[src/rtl/cpu_clk_pkg.sv]
// Shared state encoding and divider width for cpu_clock_ctrl and its tests.
package cpu_clk_pkg;

  localparam int DIV_W = 32;

  // state     | meaning
  // RUN       | divider issues cpu_en every DIVn clks
  // WAIT_STEP | one cpu_en per debounced step press
  // HALTED    | syscall reached; only a go press releases the core
  typedef enum logic [1:0] {
    ST_RUN       = 2'b00,
    ST_WAIT_STEP = 2'b01,
    ST_HALTED    = 2'b10
  } state_e;

endpackage

[src/rtl/cpu_clock_ctrl_btn_debounce.sv]
// btn_debounce: 2-FF synchroniser, stability counter and one-clk rising-edge pulse.
// A level is accepted once the synchronised input differs from it for DEB_CYCLES clks.
module btn_debounce #(
  parameter int unsigned DEB_CYCLES = 1_000_000
) (
  input  logic clk,
  input  logic rst_n,
  input  logic btn_raw,
  output logic btn_level,
  output logic btn_rise
);

  localparam int CNT_W = (DEB_CYCLES > 1) ? $clog2(DEB_CYCLES) : 1;
  localparam logic [CNT_W-1:0] CNT_MAX = CNT_W'(DEB_CYCLES - 1);
  localparam logic [CNT_W-1:0] CNT_ONE = CNT_W'(1);

  logic             r_sync1;
  logic             r_sync2;
  logic             r_level;
  logic             r_rise;
  logic [CNT_W-1:0] r_cnt;

  always_ff @(posedge clk or negedge rst_n) begin
    if (!rst_n) begin
      r_sync1 <= 1'b0;
      r_sync2 <= 1'b0;
      r_level <= 1'b0;
      r_rise  <= 1'b0;
      r_cnt   <= '0;
    end else begin
      r_sync1 <= btn_raw;
      r_sync2 <= r_sync1;
      r_rise  <= 1'b0;
      if (r_sync2 == r_level) begin
        r_cnt <= '0;
      end else if (r_cnt == CNT_MAX) begin
        r_cnt   <= '0;
        r_level <= r_sync2;
        r_rise  <= r_sync2;
      end else begin
        r_cnt <= r_cnt + CNT_ONE;
      end
    end
  end

  assign btn_level = r_level;
  assign btn_rise  = r_rise;

endmodule

[src/rtl/cpu_clock_ctrl.sv]
// cpu_clock_ctrl: run/step/halt sequencing of the MIPS core step enable plus display scan strobe.
// Define CPU_CLOCK_CTRL_CYCLE_COUNT_EN to build the saturating instr_count counter.
module cpu_clock_ctrl
  import cpu_clk_pkg::*;
#(
  parameter int unsigned DIV0       = 50_000_000,
  parameter int unsigned DIV1       = 5_000_000,
  parameter int unsigned DIV2       = 500_000,
  parameter int unsigned DIV3       = 4,
  parameter int unsigned SCAN_DIV   = 100_000,
  parameter int unsigned DEB_CYCLES = 1_000_000
) (
  input  logic        clk,
  input  logic        rst_n,
  input  logic [1:0]  div_sel,
  input  logic        step_mode,
  input  logic        step_btn,
  input  logic        go_btn,
  input  logic        halt_in,
  output logic        cpu_en,
  output logic        scan_en,
  output logic [1:0]  state_o,
  output logic [31:0] instr_count
);

  localparam logic [DIV_W-1:0] DIV0_MAX = DIV_W'(DIV0 - 1);
  localparam logic [DIV_W-1:0] DIV1_MAX = DIV_W'(DIV1 - 1);
  localparam logic [DIV_W-1:0] DIV2_MAX = DIV_W'(DIV2 - 1);
  localparam logic [DIV_W-1:0] DIV3_MAX = DIV_W'(DIV3 - 1);
  localparam logic [DIV_W-1:0] DIV_ONE  = DIV_W'(1);

  localparam int SCAN_W = (SCAN_DIV > 1) ? $clog2(SCAN_DIV) : 1;
  localparam logic [SCAN_W-1:0] SCAN_MAX = SCAN_W'(SCAN_DIV - 1);
  localparam logic [SCAN_W-1:0] SCAN_ONE = SCAN_W'(1);

  logic             r_mode_s1;
  logic             r_mode_s2;
  logic [1:0]       r_div_s1;
  logic [1:0]       r_div_s2;
  logic [1:0]       r_div_prev;

  state_e           r_state;
  logic [DIV_W-1:0] r_div_cnt;
  logic             r_cpu_en;
  logic             r_resume;

  logic [SCAN_W-1:0] r_scan_cnt;
  logic              r_scan_en;

  logic             w_step_rise;
  logic             w_step_level;
  logic             w_go_rise;
  logic             w_go_level;
  logic             w_unused_levels;
  logic [DIV_W-1:0] w_div_max;
  logic             w_halt_hit;

  // Switch synchronisers carry no reset: the switch values present at reset
  // release, not a forced default, set the run rate and start mode.
  always_ff @(posedge clk) begin
    r_mode_s1  <= step_mode;
    r_mode_s2  <= r_mode_s1;
    r_div_s1   <= div_sel;
    r_div_s2   <= r_div_s1;
    r_div_prev <= r_div_s2;
  end

  btn_debounce #(.DEB_CYCLES(DEB_CYCLES)) u_step_deb (
    .clk       (clk),
    .rst_n     (rst_n),
    .btn_raw   (step_btn),
    .btn_level (w_step_level),
    .btn_rise  (w_step_rise)
  );

  btn_debounce #(.DEB_CYCLES(DEB_CYCLES)) u_go_deb (
    .clk       (clk),
    .rst_n     (rst_n),
    .btn_raw   (go_btn),
    .btn_level (w_go_level),
    .btn_rise  (w_go_rise)
  );

  assign w_unused_levels = w_step_level ^ w_go_level;

  always_comb begin
    w_div_max = DIV0_MAX;
    case (r_div_s2)
      2'd1:    w_div_max = DIV1_MAX;
      2'd2:    w_div_max = DIV2_MAX;
      2'd3:    w_div_max = DIV3_MAX;
      default: w_div_max = DIV0_MAX;
    endcase
  end

  // The resume pulse executes the syscall itself, so its halt_in must not re-halt.
  assign w_halt_hit = r_cpu_en & halt_in & ~r_resume;

  always_ff @(posedge clk or negedge rst_n) begin
    if (!rst_n) begin
      r_state   <= ST_RUN;
      r_div_cnt <= '0;
      r_cpu_en  <= 1'b0;
      r_resume  <= 1'b0;
    end else begin
      r_cpu_en <= 1'b0;
      r_resume <= 1'b0;
      if (w_halt_hit) begin
        r_state   <= ST_HALTED;
        r_div_cnt <= '0;
      end else begin
        case (r_state)
          ST_RUN: begin
            if (r_mode_s2) begin
              r_state   <= ST_WAIT_STEP;
              r_div_cnt <= '0;
            end else if (r_div_s2 != r_div_prev) begin
              r_div_cnt <= '0;
            end else if (r_div_cnt >= w_div_max) begin
              r_div_cnt <= '0;
              r_cpu_en  <= 1'b1;
            end else begin
              r_div_cnt <= r_div_cnt + DIV_ONE;
            end
          end
          ST_WAIT_STEP: begin
            r_div_cnt <= '0;
            if (w_step_rise) begin
              r_cpu_en <= 1'b1;
            end
            if (!r_mode_s2) begin
              r_state <= ST_RUN;
            end
          end
          ST_HALTED: begin
            r_div_cnt <= '0;
            if (w_go_rise) begin
              r_cpu_en <= 1'b1;
              r_resume <= 1'b1;
              r_state  <= r_mode_s2 ? ST_WAIT_STEP : ST_RUN;
            end
          end
          default: begin
            r_state   <= ST_RUN;
            r_div_cnt <= '0;
          end
        endcase
      end
    end
  end

  always_ff @(posedge clk or negedge rst_n) begin
    if (!rst_n) begin
      r_scan_cnt <= '0;
      r_scan_en  <= 1'b0;
    end else begin
      r_scan_en <= (r_scan_cnt == SCAN_MAX);
      if (r_scan_cnt == SCAN_MAX) begin
        r_scan_cnt <= '0;
      end else begin
        r_scan_cnt <= r_scan_cnt + SCAN_ONE;
      end
    end
  end

`ifdef CPU_CLOCK_CTRL_CYCLE_COUNT_EN
  logic [31:0] r_instr_cnt;

  always_ff @(posedge clk or negedge rst_n) begin
    if (!rst_n) begin
      r_instr_cnt <= '0;
    end else if (r_cpu_en && (r_instr_cnt != 32'hFFFF_FFFF)) begin
      r_instr_cnt <= r_instr_cnt + 32'd1;
    end
  end

  assign instr_count = r_instr_cnt;
`else
  assign instr_count = 32'd0;
`endif

  assign cpu_en  = r_cpu_en;
  assign scan_en = r_scan_en;
  assign state_o = r_state;

endmodule

[config.mk]
export PLATFORM = ihp-sg13g2
export DESIGN_NAME = cpu_clock_ctrl
export DESIGN_NICKNAME = d
export VERILOG_FILES = /design/src/rtl/cpu_clk_pkg.sv /design/src/rtl/cpu_clock_ctrl_btn_debounce.sv /design/src/rtl/cpu_clock_ctrl.sv
export SDC_FILE = /design/constraint.sdc
export NUM_CORES = 1
export LEC_CHECK = 0
export CELL_PAD_IN_SITES_DETAIL_PLACEMENT = 1
export CELL_PAD_IN_SITES_GLOBAL_PLACEMENT = 1
export CORE_ASPECT_RATIO = 0.8
export CORE_MARGIN = 24
export CORE_UTILIZATION = 35
export CTS_BUF_LIST = sg13g2_buf_8
export CTS_CLUSTER_SIZE = 5
export DETAILED_ROUTE_END_ITERATION = 10
export DONT_BUFFER_PORTS = 1
export PLACE_DENSITY = 0.61
export SYNTH_ARGS = -nofsm -noshare
export SYNTH_HDL_FRONTEND = slang
export SYNTH_SLANG_ARGS = --single-unit
export TNS_END_PERCENT = 50
[constraint.sdc]
create_clock -name clk -period 2 [get_ports clk]
set_clock_uncertainty 0.15 [all_clocks]
set_input_delay 0.6 -clock clk [delete_from_list [all_inputs] [get_ports clk]]
set_output_delay 0.6 -clock clk [all_outputs]
set_load 0.005 [all_outputs]
# Word-level counts from Yosys, hierarchy flattened
# Cells that the tools add are included.
[op_classes] n_bitwise=5 n_eq_ne=14 muxes=30 order_cmp=1 addsub=4 n_reduce_logical=4
[op_table] op="two-way mux 32 bit" count=5
[op_table] op="two-way mux 20 bit" count=4
[op_table] op="one-hot mux 26 bit (3 select lines)" count=1
[op_table] op="adder 20 x 1 -> 20 bit, second input constant" count=2
[op_table] op="equality test 20 bit, second input constant" count=2
[op_table] op="adder 32 x 1 -> 32 bit, second input constant" count=1
[op_table] op=">= comparator 32 bit" count=1
[op_table] op="adder 17 x 1 -> 17 bit, second input constant" count=1
[op_table] op="equality test 17 bit, second input constant" count=1
[op_table] op="two-way mux 17 bit" count=1
[op_table] op="two-way mux 1 bit" count=13
[op_table] op="two-way mux 2 bit" count=4
[op_table] op="equality test 2 bit, second input constant" count=3
[op_table] op="inequality test 3 bit, second input constant" count=2
[op_table] op="one-hot mux 2 bit (3 select lines)" count=1
[op_table] op="equality test 2 x 1 -> 1 bit, second input constant" count=2
[op_table] op="AND reduction 2 bit" count=2
[op_table] op="inequality test 3 x 2 -> 1 bit, second input constant" count=1
[op_table] op="inverter 1 bit" count=3
[op_table] op="one-hot mux 1 bit (3 select lines)" count=1
[op_table] op="AND reduction 3 bit" count=1
[op_table] op="AND 1 bit" count=2
[op_table] op="equality test 1 bit" count=2
[op_table] op="zero test 2 bit" count=1
[op_table] op="inequality test 2 bit" count=1
[totals] inputBits=8 out_inout_bits=36 register_bits=110 elab_cells=79

# Longest topological paths before layout
# Gate-level depths: netlist of the first run.
[logic_depth] word_depth=8 depth_mapped=10 mapped_depth_nobuf=7

# Modules after synthesis
# A second synthesis of the first run with hierarchy kept.
[hier_totals] cells_unflattened=565 hier_area_um2=10044.3
[by_module_without_submodules] module="cpu_clock_ctrl" seq_area_each_um2=2743.4 area_per_inst_um2=5867.5 cells_each=339 instances=1
[by_module_without_submodules] module="btn_debounce" seq_area_each_um2=1175.7 area_per_inst_um2=2088.4 cells_each=113 instances=2

# Worst setup path after synthesis of the first run
# OpenSTA, ideal clock, no wires.
[synth_timing] kind="input port to flip-flop" from="in halt_in" to="reg r_div_cnt[17]" path_slack_ps=424 arrival_ps=1296 required_ps=1720 stages=7 path_cell_list="nand3b_1 -> buf_1 -> and4_1 -> o21ai_1 -> buf_2 -> buf_1 -> nor3_1"
[synth_via] elab_chain_cells=3
[synth_lines] item="start, declared" line="cpu_clock_ctrl.sv:19" source="input logic halt_in,"
[synth_lines] item="AND 1 bit (2 in a row)" line="cpu_clock_ctrl.sv:97" source="assign w_halt_hit = r_cpu_en & halt_in & ~r_resume;"
[synth_lines] item="two-way mux 32 bit" line="cpu_clock_ctrl.sv:108" source="if (w_halt_hit) begin"
[synth_lines] item="end signal, assigned" line="cpu_clock_ctrl.sv:123" source="r_div_cnt <= r_div_cnt + DIV_ONE;"
[synth_lines] item="end, declared" line="cpu_clock_ctrl.sv:43" source="logic [DIV_W-1:0] r_div_cnt;"
# Every way passes these cells.
# A chain may end at the register's enable or synchronous reset.

# Final worst setup path of the first run
[layout_timing] from="reg r_div_s2[0]" to="reg r_div_cnt[7]"
[layout_via] elab_chain_cells=8
[layout_lines] item="start, declared" line="cpu_clock_ctrl.sv:39" source="logic [1:0] r_div_s2;"
[layout_lines] item="start signal, assigned" line="cpu_clock_ctrl.sv:64" source="r_div_s2 <= r_div_s1;"
[layout_lines] item="equality test 2 bit or equality test 2 x 1 -> 1 bit (tied branches)" line="cpu_clock_ctrl.sv:88" source="case (r_div_s2)"
[layout_lines] item="one-hot mux 26 bit (3 select lines)" line="cpu_clock_ctrl.sv:88"
[layout_lines] item=">= comparator 32 bit" line="cpu_clock_ctrl.sv:119" source="end else if (r_div_cnt >= w_div_max) begin"
[layout_lines] item="two-way mux 32 bit" line="cpu_clock_ctrl.sv:119"
[layout_lines] item="two-way mux 32 bit (*)" line="cpu_clock_ctrl.sv:117" source="end else if (r_div_s2 != r_div_prev) begin"
[layout_lines] item="two-way mux 32 bit (*)" line="cpu_clock_ctrl.sv:114" source="if (r_mode_s2) begin"
[layout_lines] item="two-way mux 32 bit (*)" line="cpu_clock_ctrl.sv:112" source="case (r_state)"
[layout_lines] item="two-way mux 32 bit (*)" line="cpu_clock_ctrl.sv:108"
# Mark *: on every way between the ends. The rest lies on a longest branch, timed or not.

==> results.py, run 1 <==
metrics = {
    "outcome": {
        "status": "finished with violations",
        "violations": "max-fanout violations",
    },
    "run": {
        "drv_cap": 0,
    },
    "logic_synthesis": {
        "synth.area.top_cells": "dfrbpq_1 54%, xor2_1 6.6%, xnor2_1 6.1%",
        "synth_seq_area_share_pct": 53.7,
        "netlist_top_cells_count": "104 x dfrbpq_1, 57 x nor2_1, 52 x buf_1, 43 x xor2_1, 40 x xnor2_1",
        "yosysTopAreaCell": "dfrbpq_1",
        "synth_seq_cells": 104,
        "ys.flop_type": "dfrbpq_1",
        "synth_cells": 539,
        "synth_area_um2": 9480,
        "ys_warn_count": 1,
        "synthMostInstantiatedCell": "dfrbpq_1",
        "synth_area_per_cell_um2": 17.6,
        "synth.distinct_cells": 33,
        "synth_top_area_share_pct": 53.7,
    },
    "power_and_ir_drop": {
        "power.leakage_nw": 1030,
        "power_mw": 4.03,
        "ir_drop_uv": 9630,
        "p_per_area_nw_per_um2": 413,
    },
    "clocking": {
        "cts_buffers": 17,
        "postCtsSetupRepairBufs": 0,
        "clock_latency_ns": 0.23,
        "clkSlewWorstSetupHoldPaths_ns": 0.03,
        "tritoncts": "built",
        "cts.sinks": 104,
        "clock_tree.buffer_depth": 2,
        "cts_htree_levels": 4,
        "cts_root_buf": "buf_8",
    },
    "global_route": {
        "grt_pass1_wl_um": 23700,
        "gr-total-overflow": 0,
        "grt_max_degree": 97,
        "grt_usage_pct": 4.37,
        "grt_pass1_vias": 3782,
        "antenna_found_initial": 0,
    },
    "sta": {
        "drv_fanout": 1,
        "setup-violations-final": 0,
        "hold_violations": 0,
        "drv_slew": 0,
        "worst_pin_slew_ns": 0.435,
        "period_needed_ns": 1.81,
        "period_share_pct": 90.7,
        "slew_headroom_pct": 82.7,
        "max_freq_mhz": 551,
        "fin_setup_tns_ns": 0,
        "setup_slack_ns": 0.186,
        "rsz0062_at_grt": "false",
    },
    "die": {
        "core_um2": 26400,
        "num_rows": 38,
        "die_y_um": 195,
        "tap_cells": 0,
        "initial_core_util_pct": 35.9,
        "die_area_um2": 45300,
        "die_w_um": 232,
        "io_pins": 44,
    },
    "worst_setup_path": {
        "crit_end": "r_div_cnt[7]",
        "crit_slowest_cell": "dfrbpq_1",
        "crit_type": "flip-flop to flip-flop",
        "worst-path-stages": 10,
        "setup.worst_path.start": "r_div_s2[0]",
        "rr_endpoint": "r_div_cnt[7]",
        "rrSetupSlack_ns": 0.19,
        "path_buf_inv": 3,
        "regToRegStartpoint": "r_div_s2[0]",
        "cp.arrival_ns": 1.76,
        "cp_top_family": "buffers and inverters",
        "cp_cell_sequence": "buf_1 > buf_1 > nor2_1 > or2_1 > a221oi_1 > or2_1 > a221oi_1 > nor3_2 > buf_2 > nor3_1",
        "r2r_cells": 10,
        "cp_max_fo": 8,
        "cp-end-kind": "flip-flop",
        "cp-start-kind": "flip-flop",
        "cpPeakStageDelay_ns": 0.27,
        "cp.required_ns": 1.95,
    },
    "cells_and_area": {
        "drive_gt1_share_pct": 5.64,
        "n_antenna_cell": 0,
        "nNetsFinal": 552,
        "area_growth_pct": 2.99,
        "fin_area_um2": 9770,
    },
    "detailed_routing": {
        "wirelength_um": 14100,
        "wl_metal2_um": 7560,
        "viasPerCell": 6.01,
        "drtPass1Iterations": 3,
        "post_drt_wl_per_cell_um": 25.6,
        "drt_iter0_markers": 144,
        "metal3WireLength_um": 6530,
        "ant_nets": 0,
        "vias": 3304,
        "routed-wl-metal4_um": 2,
        "drc": 0,
        "highest_layer": "Metal4",
    },
    "min_path": {
        "hold_path_class": "flip-flop to flip-flop",
        "holdPathStages": 0,
    },
    "placement": {
        "place_worst_setup_slack_ns": 0.135,
        "io_buffers": 0,
        "gp_congestion": 0.481,
        "dpl_cell_area_um2": 9320,
        "dp_hpwl_um": 9900,
    },
}
power breakdown:
part / switching [mW] / internal, mW
combinational: 0.0352 / 0.0164
sequential: 0.0115 / 2.82
clock: 0.523 / 0.632
per-stage QoR:
stage / instances / hold slack (ns) / util, %
floorplan: 577 / 0.0336 / -
global placement: 525 / 0.0348 / 35.3
detailed placement: 525 / 0.0348 / 35.3
CTS: 550 / 0.0420 / 37.0
global route: 550 / 0.0495 / 37.0
finish: 550 / 0.0430 / 37.0
area by class of cell:
type	count	area, µm²
clock inverters	8	43.5
fillers	1793	16600
tie cells	40	290
clock buffers	17	401
repair buffers	17	154
flip-flops and latches	104	5090
inverters	13	70.8
multi-input cells	351	3710
logic make-up (layout without fill, tap and decap cells):
logic type	count (synthesis)	after routing	synth area share [%]
mux	1	1	0.191
other cells	2	40	0.153
xor+xnor	83	83	12.7
flops	104	104	53.7
compound gates	32	32	3.44
simple gates	235	235	22.8
buf+inv	82	55	6.98
worst register-to-register path: cells and delay by family, from the launching register on:
kind                   cells  stage delay [ns]
AND/OR/NAND/NOR            5             0.50
buffers and inverters      3             0.50
flip-flops                 1             0.27
AO/OA/AOI/OAI              2             0.25
metal layers:
metal   track usage [%]  vias up
Metal1                -     1799
Metal2             10.3     1503
Metal3             7.44        2
Metal4                0        0
Metal5                0        -
worst min-delay path by stage:
stage                                  start                  to  slack, ns
after floorplan                  r_div_s1[0]         r_div_s2[0]       0.03
after global placement    u_step_deb.r_sync1  u_step_deb.r_sync2       0.03
after detailed placement  u_step_deb.r_sync1  u_step_deb.r_sync2       0.03
after CTS                   u_go_deb.r_sync1    u_go_deb.r_sync2       0.04
after global routing      u_step_deb.r_sync1  u_step_deb.r_sync2       0.05
final                     u_step_deb.r_sync1  u_step_deb.r_sync2       0.04
repair_timing:
item	in CTS	in global routing
setup endpoints to repair	0	23
gates resized for setup	0	3
hold buffers	0	0
layout by cell type (no fill, tap or decap), drive strengths merged:
master and count:
a22oi 2, dfrbpq 104, nand3 21, xor2 43, o21ai 16, nor4 8, tiehi 8, nand2b 11
nand3b 4, and2 14, inv 21, a21oi 7, buf 34, and3 6, tielo 32, mux2 1
nand4 11, a21o 3, nor2b 9, xnor2 40, a221oi 4, nand2 34, and4 13, or2 10
nor3 36, nor2 58
sequential cells by signal, summed over array words and instances (netlist names):
name,cells
r_div_cnt,26
u_go_deb.r_cnt,20
u_step_deb.r_cnt,20
r_scan_cnt,17
r_div_prev,2
r_div_s1,2
r_div_s2,2
state_o,2
cpu_en,1
r_mode_s1,1
r_mode_s2,1
r_resume,1
scan_en,1
u_go_deb.btn_level,1
u_go_deb.btn_rise,1
u_go_deb.r_sync1,1
u_go_deb.r_sync2,1
u_step_deb.btn_level,1
u_step_deb.btn_rise,1
u_step_deb.r_sync1,1
u_step_deb.r_sync2,1
No activity file was read; power rests on OpenSTA's default activity.
==> run 2: changes to the inputs <==
--- a/config.mk
+++ b/config.mk
@@ -9,12 +9,12 @@
 export CELL_PAD_IN_SITES_GLOBAL_PLACEMENT = 1
 export CORE_ASPECT_RATIO = 0.8
 export CORE_MARGIN = 24
-export CORE_UTILIZATION = 35
+export CORE_UTILIZATION = 52
 export CTS_BUF_LIST = sg13g2_buf_8
 export CTS_CLUSTER_SIZE = 5
 export DETAILED_ROUTE_END_ITERATION = 10
 export DONT_BUFFER_PORTS = 1
-export PLACE_DENSITY = 0.61
+export PLACE_DENSITY = 0.85
 export SYNTH_ARGS = -nofsm -noshare
 export SYNTH_HDL_FRONTEND = slang
 export SYNTH_SLANG_ARGS = --single-unit
==> results.py, run 2 (synthesis results as in run 1) <==
metrics = {
    "min_path": {
        "hold_path_class": "flip-flop to flip-flop",
    },
    "sta": {
        "drv_fanout": 1,
        "max_freq_mhz": 541,
        "setup-violations-final": 0,
        "period_share_pct": 92.4,
        "slew_headroom_pct": 87.3,
        "worst_pin_slew_ns": 0.318,
        "fin_setup_tns_ns": 0,
        "drv_slew": 0,
        "hold_violations": 0,
        "rsz0062_at_grt": "false",
        "period_needed_ns": 1.85,
    },
    "power_and_ir_drop": {
        "power_mw": 4.01,
        "power.leakage_nw": 482,
        "ir_drop_uv": 5120,
        "p_per_area_nw_per_um2": 410,
    },
    "cells_and_area": {
        "most-common-layout-cells": "104 x dfrbpq_1, 57 x nor2_1, 43 x xor2_1, 40 x xnor2_1, 33 x nand2_1",
        "largest_reg_flops": 26,
        "nNetsFinal": 555,
        "n_antenna_cell": 0,
        "area_growth_pct": 3.04,
        "layout_commonest_cell": "dfrbpq_1",
        "regArea_um2": 5090,
        "top_regs": "r_div_cnt (26), u_go_deb.r_cnt (20), u_step_deb.r_cnt (20)",
        "top_register": "r_div_cnt",
        "drive_gt1_share_pct": 5.42,
        "fillCellCount": 1119,
        "multi_input_area_um2": 3710,
    },
    "run": {
        "drv_cap": 0,
    },
    "die": {
        "die_y_um": 169,
        "die_area_um2": 33600,
        "die_w_um": 199,
        "io_pins": 44,
        "num_rows": 31,
        "core_um2": 17700,
        "initial_core_util_pct": 53.7,
        "tap_cells": 0,
    },
    "clocking": {
        "cts_resized": 0,
        "clock_latency_ns": 0.23,
        "clock_tree.buffer_depth": 2,
        "postCtsHoldBufs": 0,
        "cts_root_buf": "buf_8",
        "clkSlewWorstSetupHoldPaths_ns": 0.03,
        "cts_htree_levels": 4,
        "tritoncts": "built",
        "cts.sinks": 104,
        "cts_buffers": 17,
    },
    "worst_setup_path": {
        "cp.arrival_ns": 1.79,
        "cp-start-kind": "flip-flop",
        "cp-end-kind": "flip-flop",
        "crit_type": "flip-flop to flip-flop",
        "cp.required_ns": 1.95,
        "rrSetupSlack_ns": 0.15,
        "cp_max_fo": 8,
    },
    "detailed_routing": {
        "drc": 0,
        "drtPass1Iterations": 4,
        "drt_iter0_markers": 150,
        "ant_nets": 0,
        "post_drt_wl_per_cell_um": 26.4,
        "viasPerCell": 6.12,
        "wirelength_um": 14600,
        "vias": 3383,
    },
    "global_route": {
        "gr-total-overflow": 0,
        "grt_usage_pct": 6.14,
        "grt_max_degree": 97,
        "antenna_found_initial": 0,
        "grt_pass1_vias": 3718,
        "grt_pass1_wl_um": 23900,
    },
    "outcome": {
        "violations": "max-fanout violations",
        "status": "finished with violations",
    },
    "placement": {
        "gp_congestion": 0.470,
        "io_buffers": 0,
        "dp_hpwl_um": 10800,
    },
}
## run 2: changes by cell type in the layout (fill, tap and decap cells not counted)
cell,change
buf_1,+4
buf_8,-1
## run 2: where the power goes
| group | total, mW | internal (mW) | switching (mW) |
|---|---|---|---|
| clock network | 1.13 | 0.632 | 0.495 |
| registers | 2.83 | 2.82 | 0.0115 |
| logic | 0.0524 | 0.0164 | 0.0359 |
## run 2: worst max-delay path: stages, from the launching register on
cell,delay [ns]
dfrbpq_1,0.24
buf_1,0.21
or2_1,0.19
or2_1,0.11
o21ai_1,0.07
a221oi_1,0.20
o21ai_1,0.16
buf_2,0.14
buf_2,0.13
nor3_1,0.12
## run 2: timing repair
item | in CTS | in global routing
setup buffers | 0 | 2
setup endpoints to repair | 0 | 8
endpoints found under the hold margin | 0 | 0
## run 2: metrics by stage
stage                     utilization [%]  setup WS [ns]  instances  instance area [µm²]  hold slack, ns
after floorplan                         -          0.424        577                 9760          0.0336
after global placement               52.7          0.181        526                 9300          0.0344
after detailed placement             52.7          0.140        526                 9300          0.0348
after CTS                            55.2          0.114        551                 9750          0.0431
after global routing                 55.3        0.00533        553                 9770          0.0473
final                                55.3          0.152        553                 9770          0.0438
## run 2: layout make-up
class                      instances  area share (%)
inverter                          13           0.724
multi-input combinational        351            38.0
tie                               40            2.97
sequential                       104            52.1
clock buffer                      17            4.10
clock inverter                     8           0.446
timing repair buffer              20            1.63
## run 2: layer usage
metal | wire length, µm | part of all wire [%] | GRT usage, % | vias to the layer above
Metal3 | 6060 | 42 | 9.35 | 39
Metal1 | - | - | - | 1810
Metal2 | 8390 | 57 | 15.9 | 1534
Metal4 | 150 | 1.0 | 0 | 0
Metal5 | 0 | 0 | 0 | -
## run 2: final timing paths
check,from,to,cells past startpoint
setup reg to reg,r_div_s2[0],r_div_cnt[6],9
hold reg to reg,u_go_deb.r_sync1,u_go_deb.r_sync2,0
min in group asynchronous,rst_n,r_scan_cnt[0],0
max in group asynchronous,rst_n,r_div_cnt[19],0
hold / removal,u_go_deb.r_sync1,u_go_deb.r_sync2,0
setup / recovery,r_div_s2[0],r_div_cnt[6],9
==> run 3: changes to the inputs <==
--- a/config.mk
+++ b/config.mk
@@ -14,6 +14,7 @@
 export CTS_CLUSTER_SIZE = 5
 export DETAILED_ROUTE_END_ITERATION = 10
 export DONT_BUFFER_PORTS = 1
+export MAX_ROUTING_LAYER = Metal4
 export PLACE_DENSITY = 0.85
 export SYNTH_ARGS = -nofsm -noshare
 export SYNTH_HDL_FRONTEND = slang
==> results.py, run 3 (synthesis results as in run 1) <==
metrics = {
    "outcome": {
        "status": "finished with violations",
        "violations": "max-fanout violations",
    },
    "placement": {
        "gp_congestion": 0.575,
        "io_buffers": 0,
        "dp_hpwl_um": 10800,
        "dpl_cell_area_um2": 9300,
        "place_worst_setup_slack_ns": 0.140,
    },
    "detailed_routing": {
        "ant_nets": 0,
        "vias": 3436,
        "routed-wl-metal4_um": 161,
        "viasPerCell": 6.21,
        "wirelength_um": 14600,
        "metal3WireLength_um": 6150,
        "wl_metal2_um": 8330,
        "drtPass1Iterations": 4,
        "post_drt_wl_per_cell_um": 26.5,
        "drc": 0,
        "drt_iter0_markers": 168,
    },
    "global_route": {
        "metal4_usage_pct": 0,
        "grt_usage_pct": 8.50,
        "gr-total-overflow": 0,
        "grt_pass1_vias": 3726,
        "grt_use_metal3_pct": 9.35,
        "antenna_found_initial": 0,
        "gr-usage-metal2_pct": 15.9,
        "grt_pass1_wl_um": 24000,
        "gr-max-usage-layer": "Metal2",
        "grt_max_degree": 97,
    },
    "worst_setup_path": {
        "crit_slowest_cell": "dfrbpq_1",
        "cp_top_family": "buffers and inverters",
        "cp_cell_sequence": "buf_1 > or2_1 > or2_1 > o21ai_1 > a221oi_1 > o21ai_1 > buf_2 > buf_2 > nor3_1",
        "path_buf_inv": 3,
        "cp-end-kind": "flip-flop",
        "cp-start-kind": "flip-flop",
        "rrSetupSlack_ns": 0.15,
        "crit_type": "flip-flop to flip-flop",
        "cp_max_fo": 8,
        "cp.required_ns": 1.95,
        "cpPeakStageDelay_ns": 0.24,
        "cp.arrival_ns": 1.80,
    },
    "sta": {
        "period_needed_ns": 1.85,
        "max_freq_mhz": 540,
        "rsz0062_at_grt": "false",
        "fin_setup_tns_ns": 0,
        "setup-violations-final": 0,
        "drv_slew": 0,
        "timing.hold.ws_ns": 0.0438,
        "setup_slack_ns": 0.147,
        "hold_violations": 0,
        "worst_pin_slew_ns": 0.324,
        "drv_fanout": 1,
        "slew_headroom_pct": 87.1,
        "period_share_pct": 92.6,
    },
    "power_and_ir_drop": {
        "intPower_mw": 3.46,
        "seq_power_share_pct": 70.5,
        "switching_share_pct": 13.6,
        "ir_drop_uv": 5170,
        "p_clk_share_pct": 28.2,
        "p_comb_share_pct": 1.3,
        "p_sw_mw": 0.548,
        "power.leakage_nw": 482,
        "p_per_area_nw_per_um2": 411,
    },
    "clocking": {
        "postCtsHoldBufs": 0,
        "cts_buffers": 17,
        "clkSlewWorstSetupHoldPaths_ns": 0.03,
        "cts.sinks": 104,
        "tritoncts": "built",
        "clock_latency_ns": 0.24,
        "clock_tree.buffer_depth": 2,
        "cts_root_buf": "buf_8",
        "cts_htree_levels": 4,
    },
    "cells_and_area": {
        "layout_commonest_cell": "dfrbpq_1",
        "top_regs": "r_div_cnt (26), u_go_deb.r_cnt (20), u_step_deb.r_cnt (20)",
        "area_growth_pct": 3.04,
        "nNetsFinal": 555,
        "fin_util_pct": 55.3,
        "fillCellCount": 1119,
        "most-common-layout-cells": "104 x dfrbpq_1, 57 x nor2_1, 43 x xor2_1, 40 x xnor2_1, 33 x nand2_1",
        "n_antenna_cell": 0,
        "top_register": "r_div_cnt",
        "drive_gt1_share_pct": 5.42,
        "fin_area_um2": 9770,
        "largest_reg_flops": 26,
    },
    "min_path": {
        "hold_path_class": "flip-flop to flip-flop",
    },
    "die": {
        "core_um2": 17700,
        "die_w_um": 199,
        "die_y_um": 169,
        "num_rows": 31,
        "tap_cells": 0,
        "die_area_um2": 33600,
        "io_pins": 44,
        "initial_core_util_pct": 53.7,
    },
    "run": {
        "drv_cap": 0,
    },
}
-- run 3: cell counts in the layout (fill, tap and decap cells not counted) --
No cell type changed its count.
-- run 3: per-layer routing --
metal | up-vias | share of wire, %
Metal5 | - | 0
Metal4 | 0 | 1.1
Metal3 | 49 | 42
Metal2 | 1580 | 57
Metal1 | 1807 | -
-- run 3: cell type report --
cell class	count	area [µm²]	share of cell area [%]
clock buffers	17	401	4.10
repair buffers	20	160	1.63
clock inverters	8	43.5	0.446
flip-flops and latches	104	5090	52.1
multi-input cells	351	3710	38.0
tie cells	40	290	2.97
inverters	13	70.8	0.724
-- run 3: final timing paths --
path,to,startpoint,cells past startpoint
worst max-delay path,r_div_cnt[6],r_div_s2[0],9
worst min-delay path,u_go_deb.r_sync2,u_go_deb.r_sync1,0
worst max register to register,r_div_cnt[6],r_div_s2[0],9
worst min register to register,u_go_deb.r_sync2,u_go_deb.r_sync1,0
max in group asynchronous,r_div_cnt[19],rst_n,0
min in group asynchronous,r_scan_cnt[0],rst_n,0
-- run 3: what timing repair did --
action | CTS | global route
setup buffers | 0 | 2
resized for setup | 0 | 0
setup endpoints to repair | 0 | 11
-- run 3: through the flow --
stage,total power [mW],std cells
2_1_floorplan,2.91,577
3_3_place_gp,2.90,526
3_5_place_dp,2.90,526
4_1_cts,4.03,551
5_1_grt,4.12,553
6_report,4.01,553
-- run 3: worst reg2reg max path, delay by kind of cell, from the launching register on --
family                 cells  stage delay, ns
flip-flops                 1            0.24
AND/OR/NAND/NOR            3            0.41
AO/OA/AOI/OAI              3            0.44
buffers and inverters      3            0.47
-- run 3: power groups by stage --
stage	Clock [mW]	Combinational [mW]	Sequential [mW]
global placement	0	0.0452	2.85
detailed placement	0	0.0476	2.85
global route	1.23	0.0607	2.83
CTS	1.16	0.0479	2.83
floorplan	0	0.0559	2.85
finish	1.13	0.0525	2.83
